===== src/rtl/fxp_mul_pkg.sv =====
// rtl/fxp_mul_pkg.sv - shared widths, iteration count and FSM encoding for fxp_multiplier
package fxp_mul_pkg;

  localparam int W     = 10;
  localparam int FRAC  = 4;
  localparam int ITER  = W;
  localparam int CNT_W = $clog2(W);

  typedef enum logic [1:0] {
    IDLE = 2'd0,
    RUN  = 2'd1,
    DONE = 2'd2
  } state_e;

endpackage


===== src/rtl/fxp_multiplier_if.sv =====
// rtl/fxp_multiplier_if.sv - request/result bundle between a requester and fxp_multiplier
interface fxp_multiplier_if;
  import fxp_mul_pkg::*;

  logic         start;
  logic [W-1:0] a_in;
  logic [W-1:0] b_in;
  logic         ready;
  logic         busy;
  logic         done;
  logic [W-1:0] q_out;
  logic         ovf;

  modport master (
    output start, a_in, b_in,
    input  ready, busy, done, q_out, ovf
  );

  modport slave (
    input  start, a_in, b_in,
    output ready, busy, done, q_out, ovf
  );

endinterface


===== src/rtl/fxp_mul_ctrl.sv =====
// rtl/fxp_mul_ctrl.sv - IDLE/RUN/DONE sequencer and iteration counter for the shift-add multiplier
module fxp_mul_ctrl
  import fxp_mul_pkg::*;
(
  input  logic clk,
  input  logic rst_n,
  input  logic sclr,
  input  logic start,
  output logic load,
  output logic shift,
  output logic finish,
  output logic ready,
  output logic busy,
  output logic done
);

  localparam logic [CNT_W-1:0] CNT_LAST = CNT_W'(ITER - 1);

  state_e           state_q, state_d;
  logic [CNT_W-1:0] cnt_q, cnt_d;

  // Next state, counter and datapath strobes; sclr overrides everything including start
  always_comb begin
    state_d = state_q;
    cnt_d   = cnt_q;
    load    = 1'b0;
    shift   = 1'b0;
    finish  = 1'b0;
    if (sclr) begin
      state_d = IDLE;
      cnt_d   = '0;
    end else begin
      case (state_q)
        IDLE: begin
          if (start) begin
            state_d = RUN;
            cnt_d   = '0;
            load    = 1'b1;
          end
        end
        RUN: begin
          shift = 1'b1;
          cnt_d = cnt_q + CNT_W'(1);
          if (cnt_q == CNT_LAST) begin
            finish  = 1'b1;
            cnt_d   = '0;
            state_d = DONE;
          end
        end
        DONE:    state_d = IDLE;
        default: state_d = IDLE;
      endcase
    end
  end

  // State and counter registers
  always_ff @(posedge clk or negedge rst_n) begin
    if (!rst_n) begin
      state_q <= IDLE;
      cnt_q   <= '0;
    end else begin
      state_q <= state_d;
      cnt_q   <= cnt_d;
    end
  end

  // Status flags come straight from the state register so they never glitch
  assign ready = (state_q == IDLE);
  assign busy  = (state_q == RUN);
  assign done  = (state_q == DONE);

endmodule


===== src/rtl/fxp_multiplier.sv =====
// rtl/fxp_multiplier.sv - 6.4 unsigned shift-add multiplier; FXP_MUL_SAT_EN saturates q_out on overflow
module fxp_multiplier
  import fxp_mul_pkg::*;
(
  input  logic             clk,
  input  logic             rst_n,
  input  logic             sclr,
  fxp_multiplier_if.slave  bus
);

  logic [W-1:0]   a_q, a_d;
  logic [W-1:0]   b_q, b_d;
  logic [W:0]     acc_q, acc_d;
  logic [W-1:0]   q_q, q_d;
  logic           ovf_q, ovf_d;
  logic [W:0]     sum;
  logic [2*W-1:0] prod;
  logic           load, shift, finish;

  fxp_mul_ctrl u_ctrl (
    .clk    (clk),
    .rst_n  (rst_n),
    .sclr   (sclr),
    .start  (bus.start),
    .load   (load),
    .shift  (shift),
    .finish (finish),
    .ready  (bus.ready),
    .busy   (bus.busy),
    .done   (bus.done)
  );

  // One add/shift step; B's vacated high bits collect the low half of the product
  always_comb begin
    a_d   = a_q;
    b_d   = b_q;
    acc_d = acc_q;
    q_d   = q_q;
    ovf_d = ovf_q;
    sum   = acc_q + {1'b0, (b_q[0] ? a_q : {W{1'b0}})};
    // {sum, B} >> 1 equals {acc_next[W-1:0], b_next} because acc_next[W] is always 0
    prod  = {sum, b_q[W-1:1]};
    if (sclr) begin
      a_d   = '0;
      b_d   = '0;
      acc_d = '0;
      q_d   = '0;
      ovf_d = 1'b0;
    end else if (load) begin
      a_d   = bus.a_in;
      b_d   = bus.b_in;
      acc_d = '0;
    end else if (shift) begin
      acc_d = {1'b0, sum[W:1]};
      b_d   = {sum[0], b_q[W-1:1]};
      if (finish) begin
        ovf_d = |prod[2*W-1:W+FRAC];
        q_d   = prod[W+FRAC-1:FRAC];
`ifdef FXP_MUL_SAT_EN
        if (ovf_d) q_d = '1;
`else
        q_d   = prod[W+FRAC-1:FRAC];
`endif
      end
    end
  end

  // Datapath and result registers
  always_ff @(posedge clk or negedge rst_n) begin
    if (!rst_n) begin
      a_q   <= '0;
      b_q   <= '0;
      acc_q <= '0;
      q_q   <= '0;
      ovf_q <= 1'b0;
    end else begin
      a_q   <= a_d;
      b_q   <= b_d;
      acc_q <= acc_d;
      q_q   <= q_d;
      ovf_q <= ovf_d;
    end
  end

  assign bus.q_out = q_q;
  assign bus.ovf   = ovf_q;

endmodule

===== src/flat_wrapper.sv =====
// flat-port wrapper written by rule: the top's interface ports become plain ports
module fxp_multiplier_flat import fxp_mul_pkg::*;
  (clk, rst_n, sclr, bus_start, bus_a_in, bus_b_in, bus_ready, bus_busy, bus_done, bus_q_out, bus_ovf);
  fxp_multiplier_if bus_i ();
  input  logic clk;
  input  logic rst_n;
  input  logic sclr;
  input wire logic [$bits(bus_i.start)-1:0] bus_start;
  input wire logic [$bits(bus_i.a_in)-1:0] bus_a_in;
  input wire logic [$bits(bus_i.b_in)-1:0] bus_b_in;
  output wire logic [$bits(bus_i.ready)-1:0] bus_ready;
  output wire logic [$bits(bus_i.busy)-1:0] bus_busy;
  output wire logic [$bits(bus_i.done)-1:0] bus_done;
  output wire logic [$bits(bus_i.q_out)-1:0] bus_q_out;
  output wire logic [$bits(bus_i.ovf)-1:0] bus_ovf;
  assign bus_i.start = bus_start;
  assign bus_i.a_in = bus_a_in;
  assign bus_i.b_in = bus_b_in;
  assign bus_ready = bus_i.ready;
  assign bus_busy = bus_i.busy;
  assign bus_done = bus_i.done;
  assign bus_q_out = bus_i.q_out;
  assign bus_ovf = bus_i.ovf;
  fxp_multiplier u_core (.clk(clk), .rst_n(rst_n), .sclr(sclr), .bus(bus_i));
endmodule

===== config.mk =====
export PLATFORM = ihp-sg13g2
export DESIGN_NAME = fxp_multiplier_flat
export DESIGN_NICKNAME = d
export VERILOG_FILES = /design/src/rtl/fxp_mul_pkg.sv /design/src/rtl/fxp_multiplier_if.sv /design/src/rtl/fxp_mul_ctrl.sv /design/src/rtl/fxp_multiplier.sv /design/src/flat_wrapper.sv
export SDC_FILE = /design/constraint.sdc
export NUM_CORES = 1
export LEC_CHECK = 0
export BUFFER_PORTS_ARGS = -buffer_cell sg13g2_buf_2
export CAP_MARGIN = 20
export CORE_UTILIZATION = 35
export DETAILED_ROUTE_END_ITERATION = 8
export MAX_ROUTING_LAYER = Metal4
export PLACE_DENSITY = 0.53
export SKIP_CTS_REPAIR_TIMING = 1
export SYNTH_ARGS = -nofsm -noshare
export SYNTH_HDL_FRONTEND = slang
export SYNTH_SLANG_ARGS = --single-unit

===== constraint.sdc =====
create_clock -name clk -period 2 [get_ports clk]
set_input_delay 0.2 -clock clk [delete_from_list [all_inputs] [get_ports clk]]
set_output_delay 0.2 -clock clk [all_outputs]
set_load 0.05 [all_outputs]

* Word-level counts from Yosys, hierarchy flattened
Index checks and enable logic that the tools add are counted.
** Word-level totals
- Input bits :: 24
- Register bits :: 48
- Output and inout bits :: 14
** Cells by class
- Add/subtract/negate cells :: 2
- Reduce and logical (&&, ||, !) cells :: 10
- Mux-type cells :: 33
- Eq/ne operators :: 6
** Operators with widths (number)
- $mux 10 :: 10
- $mux 11 :: 3
- $mux 1 :: 12
- $mux 4 :: 3
- $add 11x10->11 :: 1
- $pmux 4 s2 :: 1
- $mux 2 :: 3
- $reduce_bool 2->1 :: 3
- $reduce_bool 3->1 :: 2
- $reduce_or 6->1 :: 1
- $add 4x1->4 const B :: 1
- $eq 4x4->1 const B :: 1
- $pmux 2 s2 :: 1
- $reduce_and 2->1 :: 2
- $ne 3x2->1 const B :: 1
- $ne 3x3->1 const B :: 1
- $reduce_and 3->1 :: 1
- $eq 2x1->1 const B :: 1
- $eq 2x2->1 const B :: 1
- $logic_not 2->1 :: 1
- $ne 2x2->1 const B :: 1

* Logic depth before layout (Yosys ltp)
Gate-level depths: netlist (run 1).
- Depth in word-level cells :: 8
- Mapped depth :: 10
- Depth with buffers taken out :: 10

* By module
Synthesis (run 1) repeated with hierarchy kept, for this count alone.
** Unflattened totals
- Cells, all modules :: 365
- Area, all modules :: 5227.2 um^2
** By module, submodules not included
- fxp_multiplier :: sequential area each 2008.5 um^2, instances 1, area each 4610.3 um^2, cells an instance 323
- fxp_mul_ctrl :: sequential area each 293.9 um^2, instances 1, area each 616.9 um^2, cells an instance 42

* Worst setup path after synthesis (run 1)
Ideal clock, no wire load.
- Kind :: register to register
- From :: register u_core.acc_q[3]
- To :: register u_core.ovf_q (netlist: u_core.bus.ovf)
- Stages on the path, launching flop included :: 11
- Arrival :: 1557 ps
- Path slack :: 305 ps
- Path through :: dfrbpq_1 a22oi_1 and2_1 a221oi_1 a221oi_1 a21oi_1 nand3_1 and4_2 nor4_2 nor4_1 a221oi_1
** Between the ends
- Cells in the longest elaborated chain, start to end :: 6
** RTL lines
- start: declaration :: line fxp_multiplier.sv:13 : logic [W:0] acc_q, acc_d;
- start signal: assignment :: line fxp_multiplier.sv:73 : acc_q <= '0;
- start signal: assignment :: line fxp_multiplier.sv:79 : acc_q <= acc_d;
- $add 11x10->11 :: line fxp_multiplier.sv:40 : sum = acc_q + {1'b0, (b_q[0] ? a_q : {W{1'b0}})};
- $reduce_or 6->1 :: line fxp_multiplier.sv:57 : ovf_d = |prod[2*W-1:W+FRAC];
- $mux 1 :: line fxp_multiplier.sv:56 : if (finish) begin
- $mux 1 :: line fxp_multiplier.sv:53 : end else if (shift) begin
- $mux 1 :: line fxp_multiplier.sv:49 : end else if (load) begin
- $mux 1 :: line fxp_multiplier.sv:43 : if (sclr) begin
- end signal: assignment :: line fxp_multiplier.sv:81 : ovf_q <= ovf_d;
- end: declaration :: line fxp_multiplier.sv:15 : logic ovf_q, ovf_d;
No other way between the ends. The select of a mux whose other input is x is not followed.
A chain may end at the register's enable or synchronous reset.

* Worst setup path after layout (run 1)
- From :: register u_core.acc_q[0]
- To :: register u_core.ovf_q (netlist: u_core.bus.ovf)
The elaborated chain is that of the path after synthesis.

==> results.json, run 1 <==
{
  "outcome": "finished, final reports clean",
  "start_util_pct": 36.4,
  "cts_buffers": 9,
  "r2r_slack_ns": 0.09,
  "drt_iter0_drc": 172,
  "synthDistinctLibCells": 33,
  "layout_common_cells": "60 x nand2_1, 41 x o21ai_1, 40 x buf_2, 40 x dfrbpq_1, 39 x buf_1",
  "register_area_sq_um": 2320,
  "finClkSkew_ns": 0.00759,
  "synthFlopType": "dfrbpq_1",
  "timing_hold_violations_final": 0,
  "synth_seq_area_share_pct": 44.8,
  "num-fill-cells": 910,
  "syn_area_per_cell_sq_um": 14.5,
  "place.gp.congestion": 0.593,
  "worstSetupStartpointType": "flop",
  "drc": 0,
  "placed_cells": 409,
  "drive_gt1_share_pct": 15.0,
  "worstMarginPinSlew_ns": 0.451,
  "diodes": 0,
  "area_delta_synth_final_pct": 13.1,
  "die_y_um": 156,
  "die_x_um": 156,
  "coreArea_sq_um": 14100,
  "clkSinkCount": 47,
  "route.metal3.wl_um": 4690,
  "min_path_type": "in2reg",
  "placed_area_sq_um": 5600,
  "p_leak_nw": 536,
  "drtPass1Iterations": 4,
  "ys_warn_count": 1,
  "powerDensity_nw_per_um2": 326,
  "post-route-util_pct": 41.2,
  "rows": 31,
  "crit_cells": 11,
  "cpLargestDelayFamily": "compound AO/OA/AOI/OAI gates",
  "cp_cell_sequence": "a21o_2 -> a221oi_1 -> nor2_1 -> a22oi_1 -> nand3b_1 -> buf_2 -> a21oi_2 -> nor3_1 -> or4_1 -> nor4_1 -> a221oi_1",
  "end_kind": "flop",
  "routed_wl_um": 10300,
  "synth_fp_nets": 378,
  "clockBufferDepth": 2,
  "grt_pass1_vias": 2730,
  "h-tree-depth": 3,
  "nWellTaps": 0,
  "dr_total_vias": 2586,
  "ys_ff_latch": 47,
  "synthesis.area_sq_um": 5130,
  "dieArea_sq_um": 24400,
  "maxCapViolations": 0,
  "crit_required_ns": 2.11,
  "final_nets": 451,
  "maxSlewHeadroom_pct": 82.0,
  "max_stage_delay_ns": 0.25,
  "routedWlPerCell_um": 24.3,
  "grt_start_max_net_pins": 9,
  "cts_root_buf": "buf_4",
  "synth_comb_area_leader": "simple AND/OR/NAND/NOR gates",
  "final_cells": 426,
  "multi_input_area_sq_um": 2550,
  "crit_path_top_delay_cell": "a221oi_1",
  "netlist_instances": 354,
  "crit_top_cell": "a221oi_1",
  "fmaxAchievable_mhz": 522,
  "layout_commonest_cell": "nand2_1",
  "crit_type": "reg2reg",
  "slew_viol_final": 0,
  "peakVddDrop_uv": 2940,
  "final_antenna_net_count": 0,
  "drv_fanout": 0,
  "yosys.area_share.xor_xnor_pct": 5.94,
  "critPathMaxFanout": 6,
  "fin_hold_ws_ns": 0.116,
  "setup_ws_ns": 0.0856,
  "wl_metal4_um": 97,
  "grt_usage_pct": 8.32,
  "pre_cts_ws_ns": 0.117,
  "dp_hpwl_um": 7890,
  "post-route-cell-area_sq_um": 5810,
  "reg2regPathDepth": 11,
  "synth-simple-area-share_pct": 25.8,
  "portBuffers": 37,
  "setup_viol": 0,
  "clk_pin_slew_worst_paths_ns": 0.05,
  "fin_crit_ns": 1.91,
  "post-route-period-util_pct": 95.7,
  "grt_pass1_wl_um": 16700,
  "synth_compound_area_share_pct": 16.7,
  "clk_latency_ns": 0.24,
  "vias_per_cell": 6.07,
  "ios": 38,
  "cp_num_buf_inv": 1,
  "grt.overflow.total": 0,
  "cts_tree": "done",
  "metal2Wirelength_um": 5540,
  "holdPathStages": 3,
  "antenna_found_initial": 0,
  "yosys-mux-area-fraction_pct": 1.10,
  "worstPathArrival_ns": 2.02
}
==> stage by stage <==
step | power (W) | setup TNS [ns]
after CTS | 0.00191 | 0
after floorplan | 0.00146 | 0
after global routing | 0.00197 | -0.0179
final | 0.00190 | 0
after global placement | 0.00153 | 0
after detailed placement | 0.00153 | 0
==> metal layers <==
layer	up-vias	GRT usage, %	share of wire (%)
Metal3	27	9.95	45
Metal2	1165	14.5	54
Metal1	1394	-	-
Metal5	-	-	0
Metal4	0	0	0.94
==> worst min-delay path: cells and delay by family <==
kind | cells | cell delay, ns
buf+inv | 1 | 0.06
compound gates | 1 | 0.04
simple gates | 1 | 0.03
==> cells by family after synthesis <==
group                  after synthesis
buffers and inverters               43
flip-flops                          47
AO/OA/AOI/OAI                       87
multiplexers                         3
AND/OR/NAND/NOR                    153
XOR/XNOR                            21
==> layout make-up <==
class,instances,area share [%]
clock inverters,1,0.0937
repair buffers,80,11.5
multi-input cells,264,43.9
flip-flops and latches,47,39.9
clock buffers,9,2.25
inverters,25,2.34
==> Yosys cell counts (2+ instances only) <==
library cell  instances  area share, %
a21o_1                4           0.99
a21oi_1              29            5.1
a221oi_1              7            2.0
a22oi_1               4           0.85
and2_1                8            1.4
and3_1                2           0.49
and4_1                4            1.1
and4_2                2           0.64
buf_1                14            2.0
buf_2                 2           0.35
buf_4                 2           0.57
dfrbpq_1             47             45
inv_1                25            2.7
mux2_1                2           0.71
nand2_1              60            8.5
nand2b_1             12            2.1
nand3_1               6            1.1
nand4_1               4           0.85
nor2_1               20            2.8
nor2b_1               3           0.53
nor3_1               21            3.7
nor4_1                4           0.85
o21ai_1              41            7.2
or2_1                 3           0.53
xnor2_1              15            4.2
xor2_1                6            1.7
==> state kept, by name, summed over array words and instances (netlist names) <==
signal and flops:
u_core.acc_q 10, u_core.u_ctrl.cnt_q 4, u_core.a_q 10, u_core.bus.q_out 10, u_core.bus.ovf 1, u_core.b_q 10, u_core.u_ctrl.state_q 2
==> power by group <==
group	internal, W	total (W)	switching, W
registers	0.00132	0.00135	0.0000292
logic	0.0000654	0.000165	0.0000993
clock network	0.000167	0.000382	0.000214
==> path summary, 6_finish.rpt <==
| path | startpoint | to |
|---|---|---|
| hold reg to reg | u_core.b_q[4]$_DFFE_PN0P_ | u_core.b_q[4]$_DFFE_PN0P_ |
| setup / recovery | u_core.acc_q[0]$_DFFE_PN0P_ | u_core.bus.ovf$_DFFE_PN0P_ |
| setup reg to reg | u_core.acc_q[0]$_DFFE_PN0P_ | u_core.bus.ovf$_DFFE_PN0P_ |
| max in group asynchronous | rst_n | u_core.bus.q_out[5]$_DFFE_PN0P_ |
| hold / removal | bus_a_in[8] | u_core.a_q[8]$_DFFE_PN0P_ |
| min in group asynchronous | rst_n | u_core.acc_q[7]$_DFFE_PN0P_ |
Power figures use the tool's default switching activity.
==> run 2, diff against run 1 <==
Settings changed: CORE_MARGIN set to 30.
==> run 2 against run 1 <==
Against the previous run:
- register-to-register slack better by 0.03 ns
- sequential share of layout area is 0.76 points lower
- worst setup slack improved by 0.032 ns
- clock skew up 0.0016 ns
- sequential power about the same
- non-clock buffer count rose by 13
- count of clock-buffer cells in the layout stayed put
- largest cell class unchanged
==> results.json, run 2 (synthesis gave the netlist of run 1 again) <==
{
  "outcome": "finished, final reports clean",
  "h-tree-depth": 3,
  "die_y_um": 181,
  "rows": 31,
  "grt_use_metal3_pct": 7.13,
  "post-route-period-util_pct": 94.1,
  "min_path_type": "in2reg",
  "finClkSkew_ns": 0.00918,
  "peakVddDrop_uv": 3640,
  "portBuffers": 37,
  "nWellTaps": 0,
  "cp_cell_sequence": "a22oi_1 -> and2_1 -> a221oi_1 -> a221oi_1 -> buf_2 -> nor3_1 -> a221oi_1 -> buf_1 -> a221oi_1 -> nand4_1 -> xnor2_1 -> a221oi_1",
  "placed_area_sq_um": 5610,
  "place.gp.congestion": 0.599,
  "ios": 38,
  "layout_commonest_cell": "nand2_1",
  "diodes": 0,
  "antenna_found_initial": 0,
  "max_stage_delay_ns": 0.22,
  "post-route-cell-area_sq_um": 5920,
  "powerDensity_nw_per_um2": 321,
  "end_kind": "flop",
  "p_leak_nw": 531,
  "r2r_start": "u_core.acc_q[2]$_DFFE_PN0P_",
  "grt.overflow.total": 0,
  "worstPathArrival_ns": 1.98,
  "start_util_pct": 36.4,
  "crit_required_ns": 2.09,
  "routedWlPerCell_um": 24.3,
  "whs_endpoint": "u_core.a_q[8]$_DFFE_PN0P_",
  "area_delta_synth_final_pct": 15.3,
  "drt_iter0_drc": 116,
  "coreArea_sq_um": 14100,
  "crit_path_top_delay_cell": "dfrbpq_2",
  "dp_hpwl_um": 8160,
  "vias_per_cell": 6.02,
  "critPathMaxFanout": 7,
  "cts_tree": "done",
  "fin_crit_ns": 1.88,
  "crit_top_cell": "a221oi_1",
  "clockBufferDepth": 2,
  "cpLargestDelayFamily": "compound AO/OA/AOI/OAI gates",
  "reg2regPathDepth": 12,
  "worstMarginPinSlew_ns": 0.433,
  "clk_pin_slew_worst_paths_ns": 0.05,
  "layout_common_cells": "59 x nand2_1, 51 x buf_1, 41 x o21ai_1, 41 x dfrbpq_1, 40 x buf_2",
  "drc": 0,
  "timing_hold_violations_final": 0,
  "grt_usage_pct": 5.95,
  "drtPass1Iterations": 4,
  "cts_root_buf": "buf_4",
  "dr_total_vias": 2643,
  "use_metal2_pct": 10.4,
  "fmaxAchievable_mhz": 531,
  "r2r_end": "u_core.bus.ovf$_DFFE_PN0P_",
  "final_antenna_net_count": 0,
  "holdPathStages": 3,
  "worstSetupStartpointType": "flop",
  "hp-start": "bus_a_in[8]",
  "slew_viol_final": 0,
  "busiest_layer": "Metal2",
  "grtUsagemetal4_pct": 0,
  "fin_setup_tns_ns": 0,
  "clkSinkCount": 47,
  "dieArea_sq_um": 32800,
  "setup_viol": 0,
  "drive_gt1_share_pct": 15.0,
  "finalPower_w": 0.00190,
  "final_nets": 464,
  "routed_wl_um": 10700,
  "grt_start_max_net_pins": 9,
  "crit_type": "reg2reg",
  "crit_cells": 12,
  "post-route-util_pct": 41.9,
  "maxSlewHeadroom_pct": 82.7,
  "cp_num_buf_inv": 2,
  "grt_pass1_vias": 2717,
  "r2r_slack_ns": 0.12,
  "drv_fanout": 0,
  "grt_pass1_wl_um": 16500,
  "clk_latency_ns": 0.24,
  "maxCapViolations": 0,
  "cts_buffers": 9,
  "die_x_um": 181
}
-- run 2: final cells by class --
| class | count | area [sq um] |
|---|---|---|
| clock buffer | 9 | 131 |
| clock inverter | 1 | 5.44 |
| fill | 903 | 8200 |
| inverter | 25 | 136 |
| multi-input combinational | 264 | 2560 |
| sequential | 47 | 2310 |
| timing repair buffer | 93 | 771 |
-- run 2: routing by layer --
metal / share of wire (%) / up-vias / wire, um
Metal1: - / 1413 / -
Metal3: 44 / 23 / 4670
Metal4: 0.80 / 0 / 85
Metal2: 55 / 1207 / 5900
Metal5: 0 / - / 0
-- run 2: how the worst max path moves through the flow --
stage	start	endpoint	slack [ns]
final	u_core.acc_q[2]$_DFFE_PN0P_	u_core.bus.ovf$_DFFE_PN0P_	0.12
after global routing	u_core.a_q[0]$_DFFE_PN0P_	u_core.bus.ovf$_DFFE_PN0P_	-0.03
after CTS	u_core.acc_q[0]$_DFFE_PN0P_	u_core.bus.ovf$_DFFE_PN0P_	0.02
after detailed placement	u_core.acc_q[0]$_DFFE_PN0P_	u_core.bus.ovf$_DFFE_PN0P_	0.05
after global placement	u_core.acc_q[0]$_DFFE_PN0P_	u_core.bus.ovf$_DFFE_PN0P_	0.1
after floorplan	u_core.acc_q[3]$_DFFE_PN0P_	u_core.bus.ovf$_DFFE_PN0P_	0.31
-- run 2: worst register-to-register path, delay by kind of cell, from the launching register on --
kind / cells / stage delay [ns]
AO/OA/AOI/OAI: 6 / 0.79
flip-flops: 1 / 0.22
XOR/XNOR: 1 / 0.14
AND/OR/NAND/NOR: 3 / 0.35
buffers and inverters: 2 / 0.23
-- run 2: metrics by stage --
stage | cells | hold slack, ns | worst slack [ns]
2_1_floorplan | 354 | 0.263 | 0.305
3_3_place_gp | 410 | 0.276 | 0.0956
3_5_place_dp | 410 | 0.278 | 0.0453
4_1_cts | 420 | 0.105 | 0.0215
5_1_grt | 439 | 0.0873 | -0.0299
6_report | 439 | 0.117 | 0.117
-- run 2: power breakdown --
part / total (W) / switching (W) / internal, W
sequential: 0.00135 / 0.0000264 / 0.00132
clock: 0.000384 / 0.000216 / 0.000167
combinational: 0.000173 / 0.000104 / 0.0000686
==> run 3, diff against run 2 <==
Settings changed: RECOVER_POWER set to 25, REMOVE_ABC_BUFFERS set to 1.
==> run 3 against run 2 <==
Against the previous run:
- count of clock-buffer cells in the layout did not move
- non-clock buffer count fell by 13
- sequential power barely moved
- maximum frequency rose by 0.65%
- sequential share of layout area rose by 0.72 points
- final area fell by 2.3%
- clock power fell by 3%
- total power fell by 0.96%
- core utilization fell by 0.95 points
- hold slack improved by 0.0023 ns
- cell count fell by 3.0%
- critical path type unchanged
- largest cell class unchanged
- largest power group unchanged
- highest routed layer unchanged
==> results.json, run 3 (synthesis gave the netlist of run 1 again) <==
{
  "placed_area_sq_um": 5580,
  "p_int_w": 0.00155,
  "dieArea_sq_um": 32800,
  "metal2Wirelength_um": 5800,
  "p_leak_nw": 532,
  "diodes": 0,
  "rsz0062_at_grt": "false",
  "cts_tree": "done",
  "clockBufferDepth": 2,
  "routed_wl_um": 10700,
  "setup_viol": 0,
  "reg2regPathDepth": 11,
  "cts_buffers": 9,
  "post-route-cell-area_sq_um": 5780,
  "drive_gt1_share_pct": 12.9,
  "worstMarginPinSlew_ns": 0.291,
  "crit_required_ns": 2.11,
  "timing_hold_violations_final": 0,
  "grt.overflow.total": 0,
  "layout_commonest_cell": "nand2_1",
  "die_y_um": 181,
  "h-tree-depth": 3,
  "clkPwrFrac_pct": 19.9,
  "grt_usage_pct": 6.21,
  "slew_viol_final": 0,
  "worstSetupStartpointType": "flop",
  "clk_latency_ns": 0.24,
  "worstPathArrival_ns": 1.98,
  "dr_total_vias": 2606,
  "grt_start_max_net_pins": 9,
  "drt_iter0_drc": 127,
  "fin_hold_ws_ns": 0.119,
  "whs_endpoint": "u_core.a_q[7]$_DFFE_PN0P_",
  "clk_pin_slew_worst_paths_ns": 0.04,
  "nWellTaps": 0,
  "critPathMaxFanout": 6,
  "maxCapViolations": 0,
  "outcome": "finished, final reports clean",
  "hp-start": "bus_a_in[7]",
  "switching_share_pct": 17.8,
  "routedWlPerCell_um": 25.2,
  "drtPass1Iterations": 5,
  "final_nets": 451,
  "r2r_end": "u_core.bus.ovf$_DFFE_PN0P_",
  "finClkSkew_ns": 0.00733,
  "clkSinkCount": 47,
  "wl_metal4_um": 156,
  "fin_crit_ns": 1.87,
  "min_path_type": "in2reg",
  "ios": 38,
  "layout_common_cells": "60 x nand2_1, 47 x dfrbpq_1, 41 x o21ai_1, 41 x buf_1, 38 x buf_2",
  "holdPathStages": 3,
  "portBuffers": 37,
  "seq_power_share_pct": 71.5,
  "end_kind": "flop",
  "fmaxAchievable_mhz": 535,
  "grt_pass1_wl_um": 17300,
  "peakVddDrop_uv": 5110,
  "dp_hpwl_um": 8370,
  "die_x_um": 181,
  "combPwrFrac_pct": 8.6,
  "grt_pass1_vias": 2735,
  "start_util_pct": 36.4,
  "cts_root_buf": "buf_4",
  "r2r_start": "u_core.acc_q[0]$_DFFE_PN0P_",
  "crit_type": "reg2reg",
  "vias_per_cell": 6.12,
  "place.gp.congestion": 0.624,
  "final_antenna_net_count": 0,
  "drv_fanout": 0,
  "route.metal3.wl_um": 4770,
  "coreArea_sq_um": 14100,
  "rows": 31,
  "powerDensity_nw_per_um2": 326,
  "antenna_found_initial": 0,
  "maxSlewHeadroom_pct": 88.4,
  "drc": 0,
  "switchingPower_w": 0.000336,
  "r2r_slack_ns": 0.13,
  "post-route-period-util_pct": 93.5,
  "area_delta_synth_final_pct": 12.7
}
-- run 3: stage by stage --
step	setup slack [ns]	instances	power, W	util (%)	TNS (ns)
detailed placement	0.141	409	0.00153	39.6	0
floorplan	-0.348	336	0.00145	-	-6.17
finish	0.129	426	0.00188	41.0	0
global route	0.00685	426	0.00195	41.0	0
CTS	0.122	419	0.00190	40.5	0
global placement	0.152	409	0.00153	39.6	0
-- run 3: area by class of cell --
cell class | instances | area (sq um)
inverter | 25 | 136
clock inverter | 1 | 5.44
multi-input combinational | 264 | 2550
timing repair buffer | 80 | 657
sequential | 47 | 2300
clock buffer | 9 | 131
fill | 932 | 8330
-- run 3: worst max-delay path by stage --
stage	slack (ns)	from	cells after the start	endpoint
floorplan	-0.35	u_core.u_ctrl.state_q[0]$_DFFE_PN0P_	3	u_core.b_q[0]$_DFFE_PN0P_
global placement	0.15	u_core.acc_q[0]$_DFFE_PN0P_	10	u_core.bus.ovf$_DFFE_PN0P_
detailed placement	0.14	u_core.acc_q[0]$_DFFE_PN0P_	11	u_core.bus.ovf$_DFFE_PN0P_
CTS	0.12	u_core.acc_q[2]$_DFFE_PN0P_	10	u_core.bus.ovf$_DFFE_PN0P_
global route	0.007	u_core.acc_q[0]$_DFFE_PN0P_	10	u_core.bus.ovf$_DFFE_PN0P_
finish	0.13	u_core.acc_q[0]$_DFFE_PN0P_	11	u_core.bus.ovf$_DFFE_PN0P_
-- run 3: metal layers --
metal   part of all wire (%)  up-vias  track usage [%]
Metal1                     -     1393                -
Metal2                    54     1177             11.1
Metal3                    44       36             7.28
Metal4                   1.5        0                0
Metal5                     0        -                -
-- run 3: power by group through the flow --
stage / Sequential (W) / Clock (W) / Combinational, W
global placement: 0.00136 / 0 / 0.000161
detailed placement: 0.00136 / 0 / 0.000162
CTS: 0.00135 / 0.000387 / 0.000163
finish: 0.00135 / 0.000374 / 0.000162
global route: 0.00135 / 0.000421 / 0.000183
floorplan: 0.00136 / 0 / 0.0000858
-- run 3: critical path: stages (launching register included) --
cell and delay, ns:
dfrbpq_1 0.22, a21o_2 0.18, a221oi_1 0.23, nor2_1 0.10, a22oi_1 0.11, nand3b_1 0.13
buf_1 0.11, a21oi_2 0.11, nor3_1 0.08, or4_1 0.21, nor4_1 0.17, a221oi_1 0.10
